`src/rtl/seq_mult_acc_pkg.sv`:
```
// Shared types and constants for the sequential multiply-accumulate unit.
package seq_mult_acc_pkg;

    // Mantissa width of an FP32 operand including the hidden bit.
    localparam int FP32_MANT_W = 24;

    typedef enum logic [1:0] {
        IDLE = 2'b00,
        RUN  = 2'b01,
        DONE = 2'b10
    } state_e;

    // Ceiling log2, usable in constant expressions.
    function automatic int clog2(input int value);
        int result;
        result = 0;
        for (int i = 0; i < 32; i++) begin
            if ((64'd1 << i) < 64'(value)) begin
                result = i + 1;
            end
        end
        return result;
    endfunction

    // Width of the bit counter; never narrower than one bit.
    function automatic int cnt_w(input int width);
        return (clog2(width) < 1) ? 1 : clog2(width);
    endfunction

endpackage

```
`src/rtl/seq_mult_acc_if.sv`:
```
// Operand/result handshake bundle for seq_mult_acc.
interface seq_mult_acc_if
    import seq_mult_acc_pkg::*;
#(
    parameter int WIDTH = FP32_MANT_W
);
    logic                 in_valid;
    logic                 in_ready;
    logic [WIDTH-1:0]     a;
    logic [WIDTH-1:0]     b;
    logic                 acc_en;
    logic [2*WIDTH-1:0]   addend;
    logic                 out_valid;
    logic                 out_ready;
    logic [2*WIDTH-1:0]   product;
    logic                 ovf;
    logic                 busy;

    // Producer/consumer side driving operands and taking results.
    modport master (
        output in_valid, a, b, acc_en, addend, out_ready,
        input  in_ready, out_valid, product, ovf, busy
    );

    // The multiplier itself.
    modport slave (
        input  in_valid, a, b, acc_en, addend, out_ready,
        output in_ready, out_valid, product, ovf, busy
    );
endinterface

```
`src/rtl/seq_mult_acc_shift_add_step.sv`:
```
// One shift-and-add iteration: acc + (b_bit ? a << count : 0), built as a
// ripple chain of a&b + c_in + s_in full-adder cells.
module shift_add_step
    import seq_mult_acc_pkg::*;
#(
    parameter int WIDTH = FP32_MANT_W,
    parameter int CNT_W = cnt_w(WIDTH)
) (
    input  logic [2*WIDTH:0]  acc_i,
    input  logic [WIDTH-1:0]  a_i,
    input  logic [CNT_W-1:0]  count_i,
    input  logic              b_bit_i,
    output logic [2*WIDTH:0]  acc_o
);
    localparam int ACC_W = 2 * WIDTH + 1;

    logic [ACC_W-1:0] a_shift;

    assign a_shift = {{(WIDTH + 1){1'b0}}, a_i} << count_i;

    // Ripple the partial-product bit through one full-adder cell per bit.
    always_comb begin : ripple
        logic carry;
        logic pp;
        // NOTE: every variable gets a value before any branch or loop so no latch is inferred.
        carry = 1'b0;
        pp    = 1'b0;
        acc_o = '0;
        for (int i = 0; i < ACC_W; i++) begin
            pp       = a_shift[i] & b_bit_i;
            acc_o[i] = pp ^ acc_i[i] ^ carry;
            carry    = (pp & acc_i[i]) | (pp & carry) | (acc_i[i] & carry);
        end
    end

endmodule

```
`src/rtl/seq_mult_acc.sv`:
```
// Sequential unsigned multiply-accumulate: one multiplier bit per clock,
// valid/ready on both sides, carry-out reported as ovf.
module seq_mult_acc
    import seq_mult_acc_pkg::*;
#(
    parameter int WIDTH      = FP32_MANT_W,
    parameter int EARLY_TERM = 0
) (
    input logic           clk,
    input logic           rst_n,
    seq_mult_acc_if.slave bus
);
    localparam int ACC_W = 2 * WIDTH + 1;
    localparam int CNT_W = cnt_w(WIDTH);

    state_e              state_q;
    logic [WIDTH-1:0]    a_q;
    logic [WIDTH-1:0]    b_q;
    logic [CNT_W-1:0]    count_q;
    logic [ACC_W-1:0]    acc_q;
    logic [ACC_W-1:0]    acc_d;
    logic                in_ready_q;
    logic                out_valid_q;
    logic                busy_q;
    logic [2*WIDTH-1:0]  product_q;
    logic                ovf_q;
    logic                last_step_d;

    shift_add_step #(
        .WIDTH (WIDTH),
        .CNT_W (CNT_W)
    ) u_step (
        .acc_i   (acc_q),
        .a_i     (a_q),
        .count_i (count_q),
        .b_bit_i (b_q[0]),
        .acc_o   (acc_d)
    );

    // Final iteration: all multiplier bits consumed, or (optionally) none left set.
    assign last_step_d = (count_q == CNT_W'(WIDTH - 1)) ||
                         ((EARLY_TERM != 0) && ((b_q >> 1) == '0));

    // Control FSM and datapath registers; all outputs come straight from flops.
    always_ff @(posedge clk or negedge rst_n) begin
        if (!rst_n) begin
            state_q     <= IDLE;
            a_q         <= '0;
            b_q         <= '0;
            count_q     <= '0;
            acc_q       <= '0;
            in_ready_q  <= 1'b1;
            out_valid_q <= 1'b0;
            busy_q      <= 1'b0;
            product_q   <= '0;
            ovf_q       <= 1'b0;
        end else begin
            // NOTE: non-blocking assignments so every register sees pre-edge values.
            case (state_q)
                IDLE: begin
                    if (bus.in_valid) begin
                        a_q        <= bus.a;
                        b_q        <= bus.b;
                        acc_q      <= bus.acc_en ? {1'b0, bus.addend} : '0;
                        count_q    <= '0;
                        state_q    <= RUN;
                        in_ready_q <= 1'b0;
                        busy_q     <= 1'b1;
                    end
                end
                RUN: begin
                    acc_q   <= acc_d;
                    b_q     <= b_q >> 1;
                    count_q <= count_q + CNT_W'(1);
                    if (last_step_d) begin
                        state_q     <= DONE;
                        out_valid_q <= 1'b1;
                        product_q   <= acc_d[2*WIDTH-1:0];
                        ovf_q       <= acc_d[2*WIDTH];
                    end
                end
                DONE: begin
                    if (out_valid_q && bus.out_ready) begin
                        state_q     <= IDLE;
                        out_valid_q <= 1'b0;
                        in_ready_q  <= 1'b1;
                        busy_q      <= 1'b0;
                    end
                end
                default: begin
                    state_q <= IDLE;
                end
            endcase
        end
    end

    assign bus.in_ready  = in_ready_q;
    assign bus.out_valid = out_valid_q;
    assign bus.product   = product_q;
    assign bus.ovf       = ovf_q;
    assign bus.busy      = busy_q;

endmodule

```
`src/flat_wrapper.sv`:
```
// flat-port wrapper written by rule: the top's interface ports become plain ports
module seq_mult_acc_flat import seq_mult_acc_pkg::*;
#(
    parameter int WIDTH      = FP32_MANT_W,
    parameter int EARLY_TERM = 0
)
  (clk, rst_n, bus_in_valid, bus_a, bus_b, bus_acc_en, bus_addend, bus_out_ready, bus_in_ready, bus_out_valid, bus_product, bus_ovf, bus_busy);
  seq_mult_acc_if #(.WIDTH(WIDTH)) bus_i ();
  input logic clk;
  input logic rst_n;
  input wire logic [$bits(bus_i.in_valid)-1:0] bus_in_valid;
  input wire logic [$bits(bus_i.a)-1:0] bus_a;
  input wire logic [$bits(bus_i.b)-1:0] bus_b;
  input wire logic [$bits(bus_i.acc_en)-1:0] bus_acc_en;
  input wire logic [$bits(bus_i.addend)-1:0] bus_addend;
  input wire logic [$bits(bus_i.out_ready)-1:0] bus_out_ready;
  output wire logic [$bits(bus_i.in_ready)-1:0] bus_in_ready;
  output wire logic [$bits(bus_i.out_valid)-1:0] bus_out_valid;
  output wire logic [$bits(bus_i.product)-1:0] bus_product;
  output wire logic [$bits(bus_i.ovf)-1:0] bus_ovf;
  output wire logic [$bits(bus_i.busy)-1:0] bus_busy;
  assign bus_i.in_valid = bus_in_valid;
  assign bus_i.a = bus_a;
  assign bus_i.b = bus_b;
  assign bus_i.acc_en = bus_acc_en;
  assign bus_i.addend = bus_addend;
  assign bus_i.out_ready = bus_out_ready;
  assign bus_in_ready = bus_i.in_ready;
  assign bus_out_valid = bus_i.out_valid;
  assign bus_product = bus_i.product;
  assign bus_ovf = bus_i.ovf;
  assign bus_busy = bus_i.busy;
  seq_mult_acc #(.WIDTH(WIDTH), .EARLY_TERM(EARLY_TERM)) u_core (.clk(clk), .rst_n(rst_n), .bus(bus_i));
endmodule
```
`config.mk`:
```
export PLATFORM = ihp-sg13g2
export DESIGN_NAME = seq_mult_acc_flat
export DESIGN_NICKNAME = d
export VERILOG_FILES = /design/src/rtl/seq_mult_acc_pkg.sv /design/src/rtl/seq_mult_acc_if.sv /design/src/rtl/seq_mult_acc_shift_add_step.sv /design/src/rtl/seq_mult_acc.sv /design/src/flat_wrapper.sv
export SDC_FILE = /design/constraint.sdc
export NUM_CORES = 1
export LEC_CHECK = 0
export BUFFER_PORTS_ARGS = -buffer_cell sg13g2_buf_2
export CELL_PAD_IN_SITES_DETAIL_PLACEMENT = 1
export CELL_PAD_IN_SITES_GLOBAL_PLACEMENT = 2
export CORE_MARGIN = 20
export CORE_UTILIZATION = 39
export CTS_BUF_LIST = sg13g2_buf_16
export CTS_CLUSTER_SIZE = 6
export DETAILED_ROUTE_END_ITERATION = 6
export GPL_ROUTABILITY_DRIVEN = 0
export PLACE_DENSITY_LB_ADDON = 0.1
export SETUP_SLACK_MARGIN = 0.3
export SLEW_MARGIN = 20
export SYNTH_ARGS = -nofsm -noshare
export SYNTH_HDL_FRONTEND = slang
export SYNTH_SLANG_ARGS = --single-unit
```
`constraint.sdc`:
```
create_clock -name clk -period 4.7 [get_ports clk]
set_input_delay 0.47 -clock clk [delete_from_list [all_inputs] [get_ports clk]]
set_output_delay 0.47 -clock clk [all_outputs]
set_load 0.005 [all_outputs]
```
== Word-level counts from Yosys, hierarchy flattened ==
Cells that the tools add are included.

* Add/sub/neg operators: 1
* Equality and inequality tests: 6
* Shift-type cells: 1
* Muxes and demuxes: 19
* Bitwise operators: 382
* Reduce and logical (&&, ||, !) cells: 11

{| class="wikitable"
|+ Operators by type and width
! cell !! number
|-
| $and 1x1->1 || 191
|-
| $pmux 49 s2 || 1
|-
| $xor 1x1->1 || 97
|-
| $or 1x1->1 || 94
|-
| $mux 49 || 1
|-
| $shl 24x5->49 || 1
|-
| $mux 48 || 1
|-
| $pmux 24 s2 || 1
|-
| $mux 24 || 1
|-
| $pmux 5 s2 || 1
|-
| $reduce_and 3->1 || 3
|-
| $mux 2 || 3
|-
| $pmux 1 s2 || 3
|-
| $pmux 2 s3 || 1
|-
| $reduce_and 2->1 || 3
|-
| $reduce_bool 2->1 || 3
|-
| $add 5x1->5 const B || 1
|-
| $eq 5x5->1 const B || 1
|-
| $mux 1 || 5
|-
| $mux 5 || 1
|-
| $ne 2x1->1 const B || 2
|-
| $eq 2x1->1 const B || 1
|-
| $eq 2x2->1 const B || 1
|-
| $logic_not 2->1 || 1
|-
| other kinds (2) || 2
|}

* Register bits: 156
* Input port bits: 101
* Output and inout port bits: 52
* Word-level logic and storage cells: 430

== Depth between registers and ports, before layout ==
Gate-level depths: netlist of run 1.

* Depth in word-level cells: 146
* Depth in mapped cells: 28
* Depth with buffers taken out: 21

== Cells and area by module ==
A second synthesis of run 1 with hierarchy kept.

* Cells, all modules: 1237
* Area, all modules: 21951.2 um^2

{| class="wikitable"
|+ Modules (own cells, without submodules)
! module !! times used !! cells each !! area each (um^2) !! sequential area each (um^2)
|-
| seq_mult_acc || 1 || 506 || 13223.3 || 7642.3
|-
| shift_add_step || 1 || 731 || 8727.9 || 0.0
|}

== Worst setup path after synthesis of run 1 ==
No wires, ideal clock.

* Path kind: flip-flop to flip-flop
* Start: register u_core.count_q[0]
* End: register u_core.ovf_q, in the netlist u_core.bus.ovf
* Library setup time: 0.115 ns
* Arrival time: 3.272 ns
* Data required time: 4.585 ns
* Slack: 1.313 ns
* Stages on the path, launching flop included: 28
* Path buffers: 6
* Cell sequence: dfrbpq_1 -> buf_16 -> buf_16 -> mux4_1 -> buf_2 -> nor2_1 -> nor2_1 -> and2_1 -> a221oi_1 -> a221oi_1 -> nor3_2 -> o21ai_1 -> a22oi_1 -> or3_1 -> a221oi_1 -> buf_4 -> o21ai_1 -> a22oi_1 -> buf_4 -> o21ai_1 -> and4_2 -> o21ai_1 -> nand4_1 -> a221oi_1 -> buf_2 -> or3_2 -> and4_1 -> or3_1

* Longest elaborated chain between the ends: 145

{| class="wikitable"
|+ RTL lines
! element !! RTL line !! RTL
|-
| start, declared || seq_mult_acc.sv:19 || <nowiki>logic [CNT_W-1:0] count_q;</nowiki>
|-
| start signal, assigned || seq_mult_acc.sv:74 || <nowiki>count_q <= count_q + CNT_W'(1);</nowiki>
|-
| $shl 24x5->49 || seq_mult_acc_shift_add_step.sv:19 || <nowiki>assign a_shift = {{(WIDTH + 1){1'b0}}, a_i} << count_i;</nowiki>
|-
| $and 1x1->1 || seq_mult_acc_shift_add_step.sv:30 || <nowiki>pp = a_shift[i] & b_bit_i;</nowiki>
|-
| $and 1x1->1 (2 in a row) || seq_mult_acc_shift_add_step.sv:32 || <nowiki>carry = (pp & acc_i[i]) | (pp & carry) | (acc_i[i] & carry);</nowiki>
|-
| $or 1x1->1 (2 in a row) || seq_mult_acc_shift_add_step.sv:32 ||
|-
| $and 1x1->1 || seq_mult_acc_shift_add_step.sv:32 ||
|-
| $or 1x1->1 (2 in a row) || seq_mult_acc_shift_add_step.sv:32 ||
|-
| $and 1x1->1 || seq_mult_acc_shift_add_step.sv:32 ||
|-
| $or 1x1->1 (2 in a row) || seq_mult_acc_shift_add_step.sv:32 ||
|-
| [121 not listed] || - ||
|-
| $or 1x1->1 (2 in a row) || seq_mult_acc_shift_add_step.sv:32 ||
|-
| $and 1x1->1 || seq_mult_acc_shift_add_step.sv:32 ||
|-
| $or 1x1->1 (2 in a row) || seq_mult_acc_shift_add_step.sv:32 ||
|-
| $and 1x1->1 || seq_mult_acc_shift_add_step.sv:32 ||
|-
| $or 1x1->1 (2 in a row) || seq_mult_acc_shift_add_step.sv:32 ||
|-
| $and 1x1->1 || seq_mult_acc_shift_add_step.sv:32 ||
|-
| $or 1x1->1 (2 in a row) || seq_mult_acc_shift_add_step.sv:32 ||
|-
| $xor 1x1->1 || seq_mult_acc_shift_add_step.sv:31 || <nowiki>acc_o[i] = pp ^ acc_i[i] ^ carry;</nowiki>
|-
| end signal, assigned || seq_mult_acc.sv:79 || <nowiki>ovf_q <= acc_d[2*WIDTH];</nowiki>
|-
| end, declared || seq_mult_acc.sv:26 || <nowiki>logic ovf_q;</nowiki>
|}

Several ways; a longest one is shown, not always the timed one.
A chain may end at the register's enable or synchronous reset.

== Worst setup path in the final report of run 1 ==
* Start: register u_core.count_q[1]
* End: register u_core.ovf_q, in the netlist u_core.bus.ovf

The elaborated chain is that of the path after synthesis.

==> results of run 1 <==
==> path summary, 6_finish.rpt <==
kind,start,end,slack [ns],depth (start not counted)
worst max-delay path,u_core.count_q[1],u_core.bus.ovf,0.56,27
worst min-delay path,u_core.b_q[6],u_core.b_q[6],0.28,2
worst max register to register,u_core.count_q[1],u_core.bus.ovf,0.56,27
worst min register to register,u_core.b_q[6],u_core.b_q[6],0.28,2
max in group asynchronous,rst_n,u_core.acc_q[6],3.31,5
min in group asynchronous,rst_n,u_core.acc_q[39],0.44,1
==> cells in the final DEF (no fill, tap or decap), drive strengths merged <==
cell    count
and2       65
nor4       10
and3        9
and4        4
a21o       28
or3         7
or2        11
a22oi      63
o21ai     152
mux4       28
xor2       13
nand4      12
buf       343
nor3       42
nor2b      23
nor2       95
dfrbpq    156
nand3      47
xnor2      63
nand2     151
a221oi     25
or4         5
a21oi      90
inv        84
mux2       79
nand3b      3
nand2b     30
==> final cells by class <==
| type | count | share of cell area (%) |
|---|---|---|
| multi-input cells | 1055 | 47.7 |
| repair buffers | 294 | 9.99 |
| clock inverters | 4 | 0.0891 |
| inverters | 80 | 1.82 |
| flip-flops and latches | 156 | 31.3 |
| clock buffers | 49 | 9.10 |
==> kinds of logic (layout without fill, tap and decap cells) <==
group / after synthesis / count (layout) / share of synthesized area (%)
simple gates: 514 / 514 / 21.3
buf+inv: 188 / 427 / 7.42
flops: 156 / 156 / 36.7
xor+xnor: 76 / 76 / 5.30
mux: 107 / 107 / 12.0
compound gates: 358 / 358 / 17.3
==> where the power goes <==
group	switching (uW)	internal (uW)	total, uW
Clock	581	1510	2090
Sequential	342	2580	2930
Combinational	2040	1610	3650
Total	2970	5710	8670
==> timing repair <==
| item | in CTS | in global routing |
|---|---|---|
| setup buffers | 0 | 10 |
| resized for setup | 0 | 7 |
| setup endpoints to repair | 0 | 9 |
==> sequential cells by signal (all words and copies together) (netlist names) <==
| register | cells |
|---|---|
| u_core.state_q | 2 |
| u_core.acc_q | 49 |
| u_core.bus.out_valid | 1 |
| u_core.bus.ovf | 1 |
| u_core.bus.busy | 1 |
| u_core.bus.product | 48 |
| u_core.a_q | 24 |
| u_core.count_q | 5 |
| u_core.b_q | 24 |
| u_core.bus.in_ready | 1 |
==> worst max-delay path, stage by stage (launching register included) <==
cell	delay (ns)
dfrbpq_1	0.26
buf_2	0.17
buf_2	0.17
mux4_1	0.23
mux4_1	0.25
and2_1	0.11
o21ai_1	0.22
nand3b_1	0.17
a21oi_1	0.11
nand2b_1	0.11
nand3_1	0.09
a221oi_1	0.15
or3_1	0.14
a221oi_1	0.08
buf_2	0.11
o21ai_1	0.16
a22oi_1	0.08
buf_2	0.11
o21ai_1	0.14
and4_2	0.23
o21ai_1	0.12
nand4_1	0.09
nand3_1	0.14
buf_4	0.13
buf_1	0.09
a22oi_1	0.11
and4_1	0.18
or3_1	0.08
==> per-layer routing <==
layer	share of wire (%)	vias up
Metal2	51	5127
Metal3	48	88
Metal1	-	5509
Metal5	0	-
Metal4	1.2	0
==> through the flow <==
stage	hold slack, ns	instances	setup WS (ns)	utilization (%)
6_report	0.277	1638	0.557	46.6
5_1_grt	0.295	1638	0.245	46.6
4_1_cts	0.281	1628	0.334	46.4
3_5_place_dp	0.275	1575	0.381	42.2
3_3_place_gp	0.271	1575	0.497	42.2
2_1_floorplan	0.262	1399	1.31	-
==> impl_metrics.json, run 1 <==
{
  "drv_cap": 0,
  "finalHoldViolations": 0,
  "initial_utilization_pct": 39.8,
  "regArea_sq_mm": 0.00764,
  "synth_cell_type_count": 41,
  "yosysMostFrequentCell": "dfrbpq_1",
  "cts_max_path_buffers": 3,
  "multi_input_area_sq_mm": 0.0117,
  "crit_fanout": 8,
  "wirelength_um": 55400,
  "antenna_found_initial": 0,
  "grt_pass1_vias": 11800,
  "postCtsHoldBufs": 0,
  "required_ns": 4.87,
  "synthTopCellsByArea": "dfrbpq_1, mux2_1, o21ai_1",
  "synth_top_area_share_pct": 36.7,
  "grt.busiest_layer": "Metal2",
  "first_iter_violations": 480,
  "finalSetupViolations": 0,
  "ys_ff_latch": 156,
  "clock_latency_ns": 0.29,
  "metal4_usage_pct": 0.0883,
  "irDropWorstVdd_mv": 6.41,
  "violations": "max-fanout violations",
  "syn-num-nets": 1500,
  "viasPerCell": 6.55,
  "grt_pass1_wl_um": 83500,
  "antenna_cells": 0,
  "clock.fmax_mhz": 241,
  "tap_cells": 0,
  "period_needed_ns": 4.14,
  "critPathArrivalTime_ns": 4.31,
  "drc": 0,
  "ys_warn_count": 1,
  "p_leak_uw": 1.76,
  "wl_metal3_um": 26500,
  "rows": 60,
  "die_x_um": 271,
  "use_metal2_pct": 22.8,
  "num_vias": 10700,
  "power_density_mw_per_mm2": 355,
  "syn_inst": 1399,
  "clkTransAtPathRegs_ns": 0.02,
  "port-buffer-count": 152,
  "synth_ff_type": "dfrbpq_1",
  "pin_count": 153,
  "die_y_um": 271,
  "place_area_sq_mm": 0.0221,
  "cts_buffers": 49,
  "cts_tree": "built",
  "design_area_sq_mm": 0.0244,
  "grt_max_degree": 17,
  "finalPower_uw": 8670,
  "postSynthAreaPerCell_sq_um": 14.9,
  "synth_commonest_cells": "dfrbpq_1, o21ai_1, nand2_1",
  "synth_area_sq_mm": 0.0208,
  "finClkSkew_ns": 0.00559,
  "status": "finished with violations",
  "dr_wl_metal4_um": 647,
  "drv_slew": 0,
  "area_growth_pct": 17.2,
  "metal2_length_um": 28200,
  "ys_seq_area_share_pct": 36.7,
  "slew_headroom_pct": 81.9,
  "gr-total-overflow": 0,
  "die-area_sq_mm": 0.0735,
  "layout.nets": 1737,
  "yosysTopAreaCell": "dfrbpq_1",
  "grtUsagemetal3_pct": 17.0,
  "startpoint_type": "flop",
  "worstSetupPathType": "flop to flop",
  "hpwl_um": 44600,
  "grt_setup_unrepaired": "false",
  "clock-root-buffer": "buf_16",
  "htree_num_levels": 5,
  "period_share_pct": 88.2,
  "drive_above_1_share_pct": 14.2,
  "first_pass_iters": 4,
  "setup-tns-final_ns": 0,
  "fillers": 3614,
  "route.detailed.wl_per_inst_um": 33.8,
  "cp-end-kind": "flop",
  "worstHoldPathType": "flop to flop",
  "grt.total_usage_pct": 9.82,
  "core_area_sq_mm": 0.0524,
  "cts_num_sinks": 156,
  "tightestPinTransition_ns": 0.454,
  "ant_nets": 0,
  "drv_fanout": 1
}
Power figures use the tool's default switching activity.
==> run 2, diff against run 1 <==
Settings changed: CAP_MARGIN set to 20, CORE_UTILIZATION 39 to 35.
Clock period 4.7 ns to 3.8 ns, I/O delays scaled along.
==> impl_metrics.json, run 2 (synthesized netlist as in run 1, its figures left out) <==
{
  "finClkSkew_ns": 0.00957,
  "preCtsSetupSlack_ns": -0.0895,
  "period_needed_ns": 3.88,
  "p_clk_share_pct": 22.5,
  "grt_pass1_wl_um": 88700,
  "first_pass_iters": 5,
  "cpMaxStageDelayCell": "a221oi_1",
  "final_cell_mix": "buf_1, buf_2, dfrbpq_1, o21ai_1, nand2_1",
  "power_density_mw_per_mm2": 436,
  "pin_count": 153,
  "route.detailed.wl_per_inst_um": 32.3,
  "violations": "max-fanout violations, negative setup slack",
  "antenna_found_initial": 0,
  "core_area_sq_mm": 0.0580,
  "tap_cells": 0,
  "regArea_sq_mm": 0.00765,
  "irDropWorstVdd_mv": 4.83,
  "die_x_um": 284,
  "antenna_cells": 0,
  "grt_max_degree": 17,
  "die-area_sq_mm": 0.0806,
  "combPwrFrac_pct": 45.8,
  "critPathArrivalTime_ns": 4.06,
  "initial_utilization_pct": 36.0,
  "wirelength_um": 59300,
  "worstSetupPathType": "flop to flop",
  "die_y_um": 284,
  "clock-root-buffer": "buf_16",
  "worst_hold_slack_ns": 0.240,
  "startpoint": "u_core.count_q[1]",
  "port-buffer-count": 152,
  "fillers": 4121,
  "cpMostUsedCell": "o21ai_1",
  "drv_cap": 0,
  "cts_max_path_buffers": 3,
  "required_ns": 3.97,
  "rows": 63,
  "viasPerCell": 6.23,
  "slew_headroom_pct": 75.7,
  "clock_latency_ns": 0.30,
  "drv_slew": 0,
  "clkTransAtPathRegs_ns": 0.02,
  "drive_above_1_share_pct": 16.5,
  "finish.utilization_pct": 45.3,
  "largest_register": "u_core.acc_q",
  "design_area_sq_mm": 0.0262,
  "drv_fanout": 1,
  "gr-total-overflow": 0,
  "grt.total_usage_pct": 9.54,
  "worstHoldPathType": "primary input to flop",
  "cts_tree": "built",
  "htree_num_levels": 5,
  "multi_input_area_sq_mm": 0.0118,
  "switching_share_pct": 34.4,
  "finalHoldViolations": 0,
  "max_stage_delay_ns": 0.25,
  "place_area_sq_mm": 0.0232,
  "clock.fmax_mhz": 258,
  "tightestPinTransition_ns": 0.610,
  "ant_nets": 0,
  "drc": 0,
  "finalPower_uw": 11400,
  "cp-end-kind": "flop",
  "fin_ws_ns": -0.0818,
  "p_switching_uw": 3930,
  "num_vias": 11400,
  "reg2reg_from": "u_core.count_q[1]",
  "largest_reg_flops": 49,
  "finalSetupViolations": 14,
  "r2r_slack_ns": -0.08,
  "cts_buffers": 49,
  "final_common_cell": "buf_1",
  "postCtsHoldBufs": 0,
  "crit_fanout": 7,
  "hpwl_um": 47800,
  "layout.nets": 1935,
  "p_int_uw": 7500,
  "grt_pass1_vias": 12400,
  "first_iter_violations": 511,
  "period_share_pct": 102,
  "grt_setup_unrepaired": "true",
  "seqPwrFrac_pct": 31.8,
  "cts_num_sinks": 156,
  "startpoint_type": "flop",
  "status": "finished with violations",
  "area_growth_pct": 25.9,
  "p_leak_uw": 1.98,
  "hp-start": "bus_out_ready"
}
-- run 2: final cells by class --
type                    count  share of cell area (%)
flip-flops and latches    156                    29.1
inverters                  80                    1.69
clock inverters             4                  0.0830
multi-input cells        1055                    44.9
repair buffers            492                    15.7
clock buffers              49                    8.47
-- run 2: worst max-delay path, delay by kind of cell (launching register included) --
kind,cells,cell delay (ns)
AND/OR/NAND/NOR,8,0.96
AO/OA/AOI/OAI,11,1.53
flip-flops,1,0.23
buffers and inverters,7,0.71
multiplexers,2,0.35
-- run 2: power by group through the flow --
stage	Clock, uW	Sequential (uW)	Combinational (uW)
floorplan	0	3440	3460
global placement	0	3630	4850
detailed placement	0	3640	4940
CTS	2590	3640	5120
global route	2660	3710	5710
finish	2570	3630	5230
-- run 2: final timing paths --
check	end	cells after the start
worst max-delay path	u_core.acc_q[47]	28
max in group asynchronous	u_core.bus.product[20]	5
worst min-delay path	u_core.bus.out_valid	2
min in group asynchronous	u_core.b_q[5]	1
worst min register to register	u_core.b_q[4]	2
worst max register to register	u_core.acc_q[47]	28
-- run 2: per-stage QoR --
step / setup TNS (ns) / std cells
2_1_floorplan: 0 / 1399
3_3_place_gp: 0 / 1713
3_5_place_dp: -0.283 / 1713
4_1_cts: 0 / 1812
5_1_grt: -5.54 / 1836
6_report: -0.527 / 1836
-- run 2: routing by layer --
metal,routed length (um),GRT usage [%]
Metal2,30100,22.0
Metal3,28200,16.6
Metal5,0,0
Metal4,980,0.128
-- run 2: repair_timing --
item | in CTS | in global routing
resized for setup | 27 | 26
pin swaps | 52 | 29
cloned | 0 | 0
setup buffers | 46 | 24
endpoints found under the setup margin | 13 | 26
==> run 3, diff against run 2 <==
Settings changed: CORE_MARGIN 20 to unset.
==> impl_metrics.json, run 3 (synthesized netlist as in run 1, its figures left out) <==
{
  "status": "finished with violations",
  "power_density_mw_per_mm2": 438,
  "setup-tns-final_ns": -0.251,
  "antenna_found_initial": 0,
  "tap_cells": 0,
  "die_y_um": 279,
  "grt_pass1_vias": 12600,
  "grt_pass1_wl_um": 90600,
  "pin_count": 153,
  "cts_tree": "built",
  "viasPerCell": 6.23,
  "wirelength_um": 60400,
  "final_common_cell": "buf_1",
  "hold_depth": 2,
  "postCtsHoldBufs": 0,
  "drv_cap": 0,
  "num_vias": 11700,
  "p_leak_uw": 2.02,
  "grt_max_degree": 17,
  "slew_headroom_pct": 72.2,
  "violations": "max-fanout violations, negative setup slack",
  "htree_num_levels": 5,
  "core_area_sq_mm": 0.0589,
  "cp-end-kind": "flop",
  "area_growth_pct": 27.3,
  "grt.total_usage_pct": 10.1,
  "cpMaxStageDelayCell": "a221oi_1",
  "worstSetupPathType": "flop to flop",
  "finalSetupViolations": 8,
  "max_stage_delay_ns": 0.26,
  "rows": 64,
  "clkTransAtPathRegs_ns": 0.02,
  "largest_reg_flops": 49,
  "irDropWorstVdd_mv": 6.74,
  "port-buffer-count": 152,
  "layout.nets": 1972,
  "clock-root-buffer": "buf_16",
  "cts_num_sinks": 156,
  "antenna_cells": 0,
  "gr-total-overflow": 0,
  "crit_fanout": 5,
  "r2r_slack_ns": -0.07,
  "startpoint": "u_core.count_q[1]",
  "ant_nets": 0,
  "preCtsSetupSlack_ns": -0.168,
  "clock_latency_ns": 0.30,
  "path_depth": 26,
  "endpoint": "u_core.acc_q[48]",
  "die_x_um": 279,
  "cts_max_path_buffers": 3,
  "clock.fmax_mhz": 259,
  "crit_buf_inv": 5,
  "startpoint_type": "flop",
  "die-area_sq_mm": 0.0778,
  "finalHoldViolations": 0,
  "finalPower_uw": 11600,
  "crit_family": "compound AO/OA/AOI/OAI gates",
  "hpwl_um": 47200,
  "period_needed_ns": 3.87,
  "required_ns": 3.97,
  "first_iter_violations": 568,
  "grt_setup_unrepaired": "true",
  "fin_ws_ns": -0.0682,
  "first_pass_iters": 5,
  "drive_above_1_share_pct": 16.0,
  "initial_utilization_pct": 35.4,
  "period_share_pct": 102,
  "r2r_end": "u_core.acc_q[48]",
  "drc": 0,
  "final_cell_mix": "buf_1, buf_2, dfrbpq_1, o21ai_1, nand2_1",
  "tightestPinTransition_ns": 0.697,
  "drv_slew": 0,
  "worstHoldPathType": "primary input to flop",
  "critPathArrivalTime_ns": 4.04,
  "route.detailed.wl_per_inst_um": 32.3,
  "cts_buffers": 49,
  "finClkSkew_ns": 0.00838,
  "ff2ff_path_depth": 26,
  "drv_fanout": 1,
  "largest_register": "u_core.acc_q",
  "reg2reg_from": "u_core.count_q[1]"
}
-- run 3: cell count changes in the layout (fill, tap and decap cells not counted), moves of 2 or more --
cell and delta:
buf_1 +36, nor3_1 +4, buf_4 -3, buf_2 +2
nor3_2 -4
-- run 3: worst min path at each step --
| stage | startpoint | end | slack [ns] |
|---|---|---|---|
| final | bus_out_ready | u_core.bus.out_valid | 0.25 |
| after global placement | u_core.b_q[17] | u_core.b_q[17] | 0.27 |
| after CTS | bus_out_ready | u_core.bus.out_valid | 0.20 |
| after detailed placement | u_core.b_q[14] | u_core.b_q[14] | 0.27 |
| after floorplan | u_core.b_q[10] | u_core.b_q[10] | 0.26 |
| after global routing | bus_out_ready | u_core.bus.out_valid | 0.20 |
-- run 3: power breakdown --
group	total [uW]	internal, uW	switching, uW
clock network	2610	1870	740
logic	5370	2540	2820
registers	3630	3200	431
-- run 3: layout make-up --
type                       instances  area (sq um)
multi-input combinational       1055         11800
clock inverter                     4          21.8
sequential                       156          7650
timing repair buffer             529          4430
clock buffer                      49          2220
fill                            4155         32400
inverter                          80           445
-- run 3: through the flow --
stage	instance area, sq um	hold WS [ns]	utilization (%)	cells
2_1_floorplan	20800	0.262	-	1399
3_3_place_gp	23400	0.270	39.7	1737
3_5_place_dp	23400	0.275	39.7	1737
4_1_cts	26200	0.200	44.5	1847
5_1_grt	26500	0.199	45.0	1873
6_report	26500	0.251	45.0	1873
-- run 3: layer usage --
| layer | track usage (%) | up-vias | wire [um] |
|---|---|---|---|
| Metal3 | 17.1 | 187 | 27800 |
| Metal5 | 0 | - | 28 |
| Metal4 | 0.199 | 2 | 1460 |
| Metal1 | - | 5987 | - |
| Metal2 | 23.7 | 5484 | 31100 |
-- run 3: what timing repair did --
| item | 4_1_cts | 5_1_grt |
|---|---|---|
| pin swaps | 35 | 45 |
| setup buffers | 57 | 26 |
| gates cloned | 0 | 0 |
| endpoints found under the setup margin | 12 | 23 |
| hold endpoints to repair | 0 | 0 |
| resized for setup | 27 | 26 |
-- run 3: worst reg2reg max path: stages, from the launching register on --
cell	delay (ns)
dfrbpq_2	0.20
buf_2	0.12
mux2_1	0.16
mux4_1	0.25
mux2_1	0.16
and2_1	0.13
nand2_1	0.09
nand3_1	0.07
o21ai_1	0.16
a221oi_1	0.20
a22oi_1	0.11
or3_1	0.17
a221oi_1	0.26
o21ai_1	0.14
a22oi_1	0.10
buf_2	0.12
o21ai_1	0.08
and4_2	0.13
o21ai_1	0.16
buf_2	0.13
nand4_1	0.13
nand3_1	0.13
buf_2	0.12
buf_2	0.08
mux2_1	0.17
o21ai_1	0.09
nand3b_1	0.08
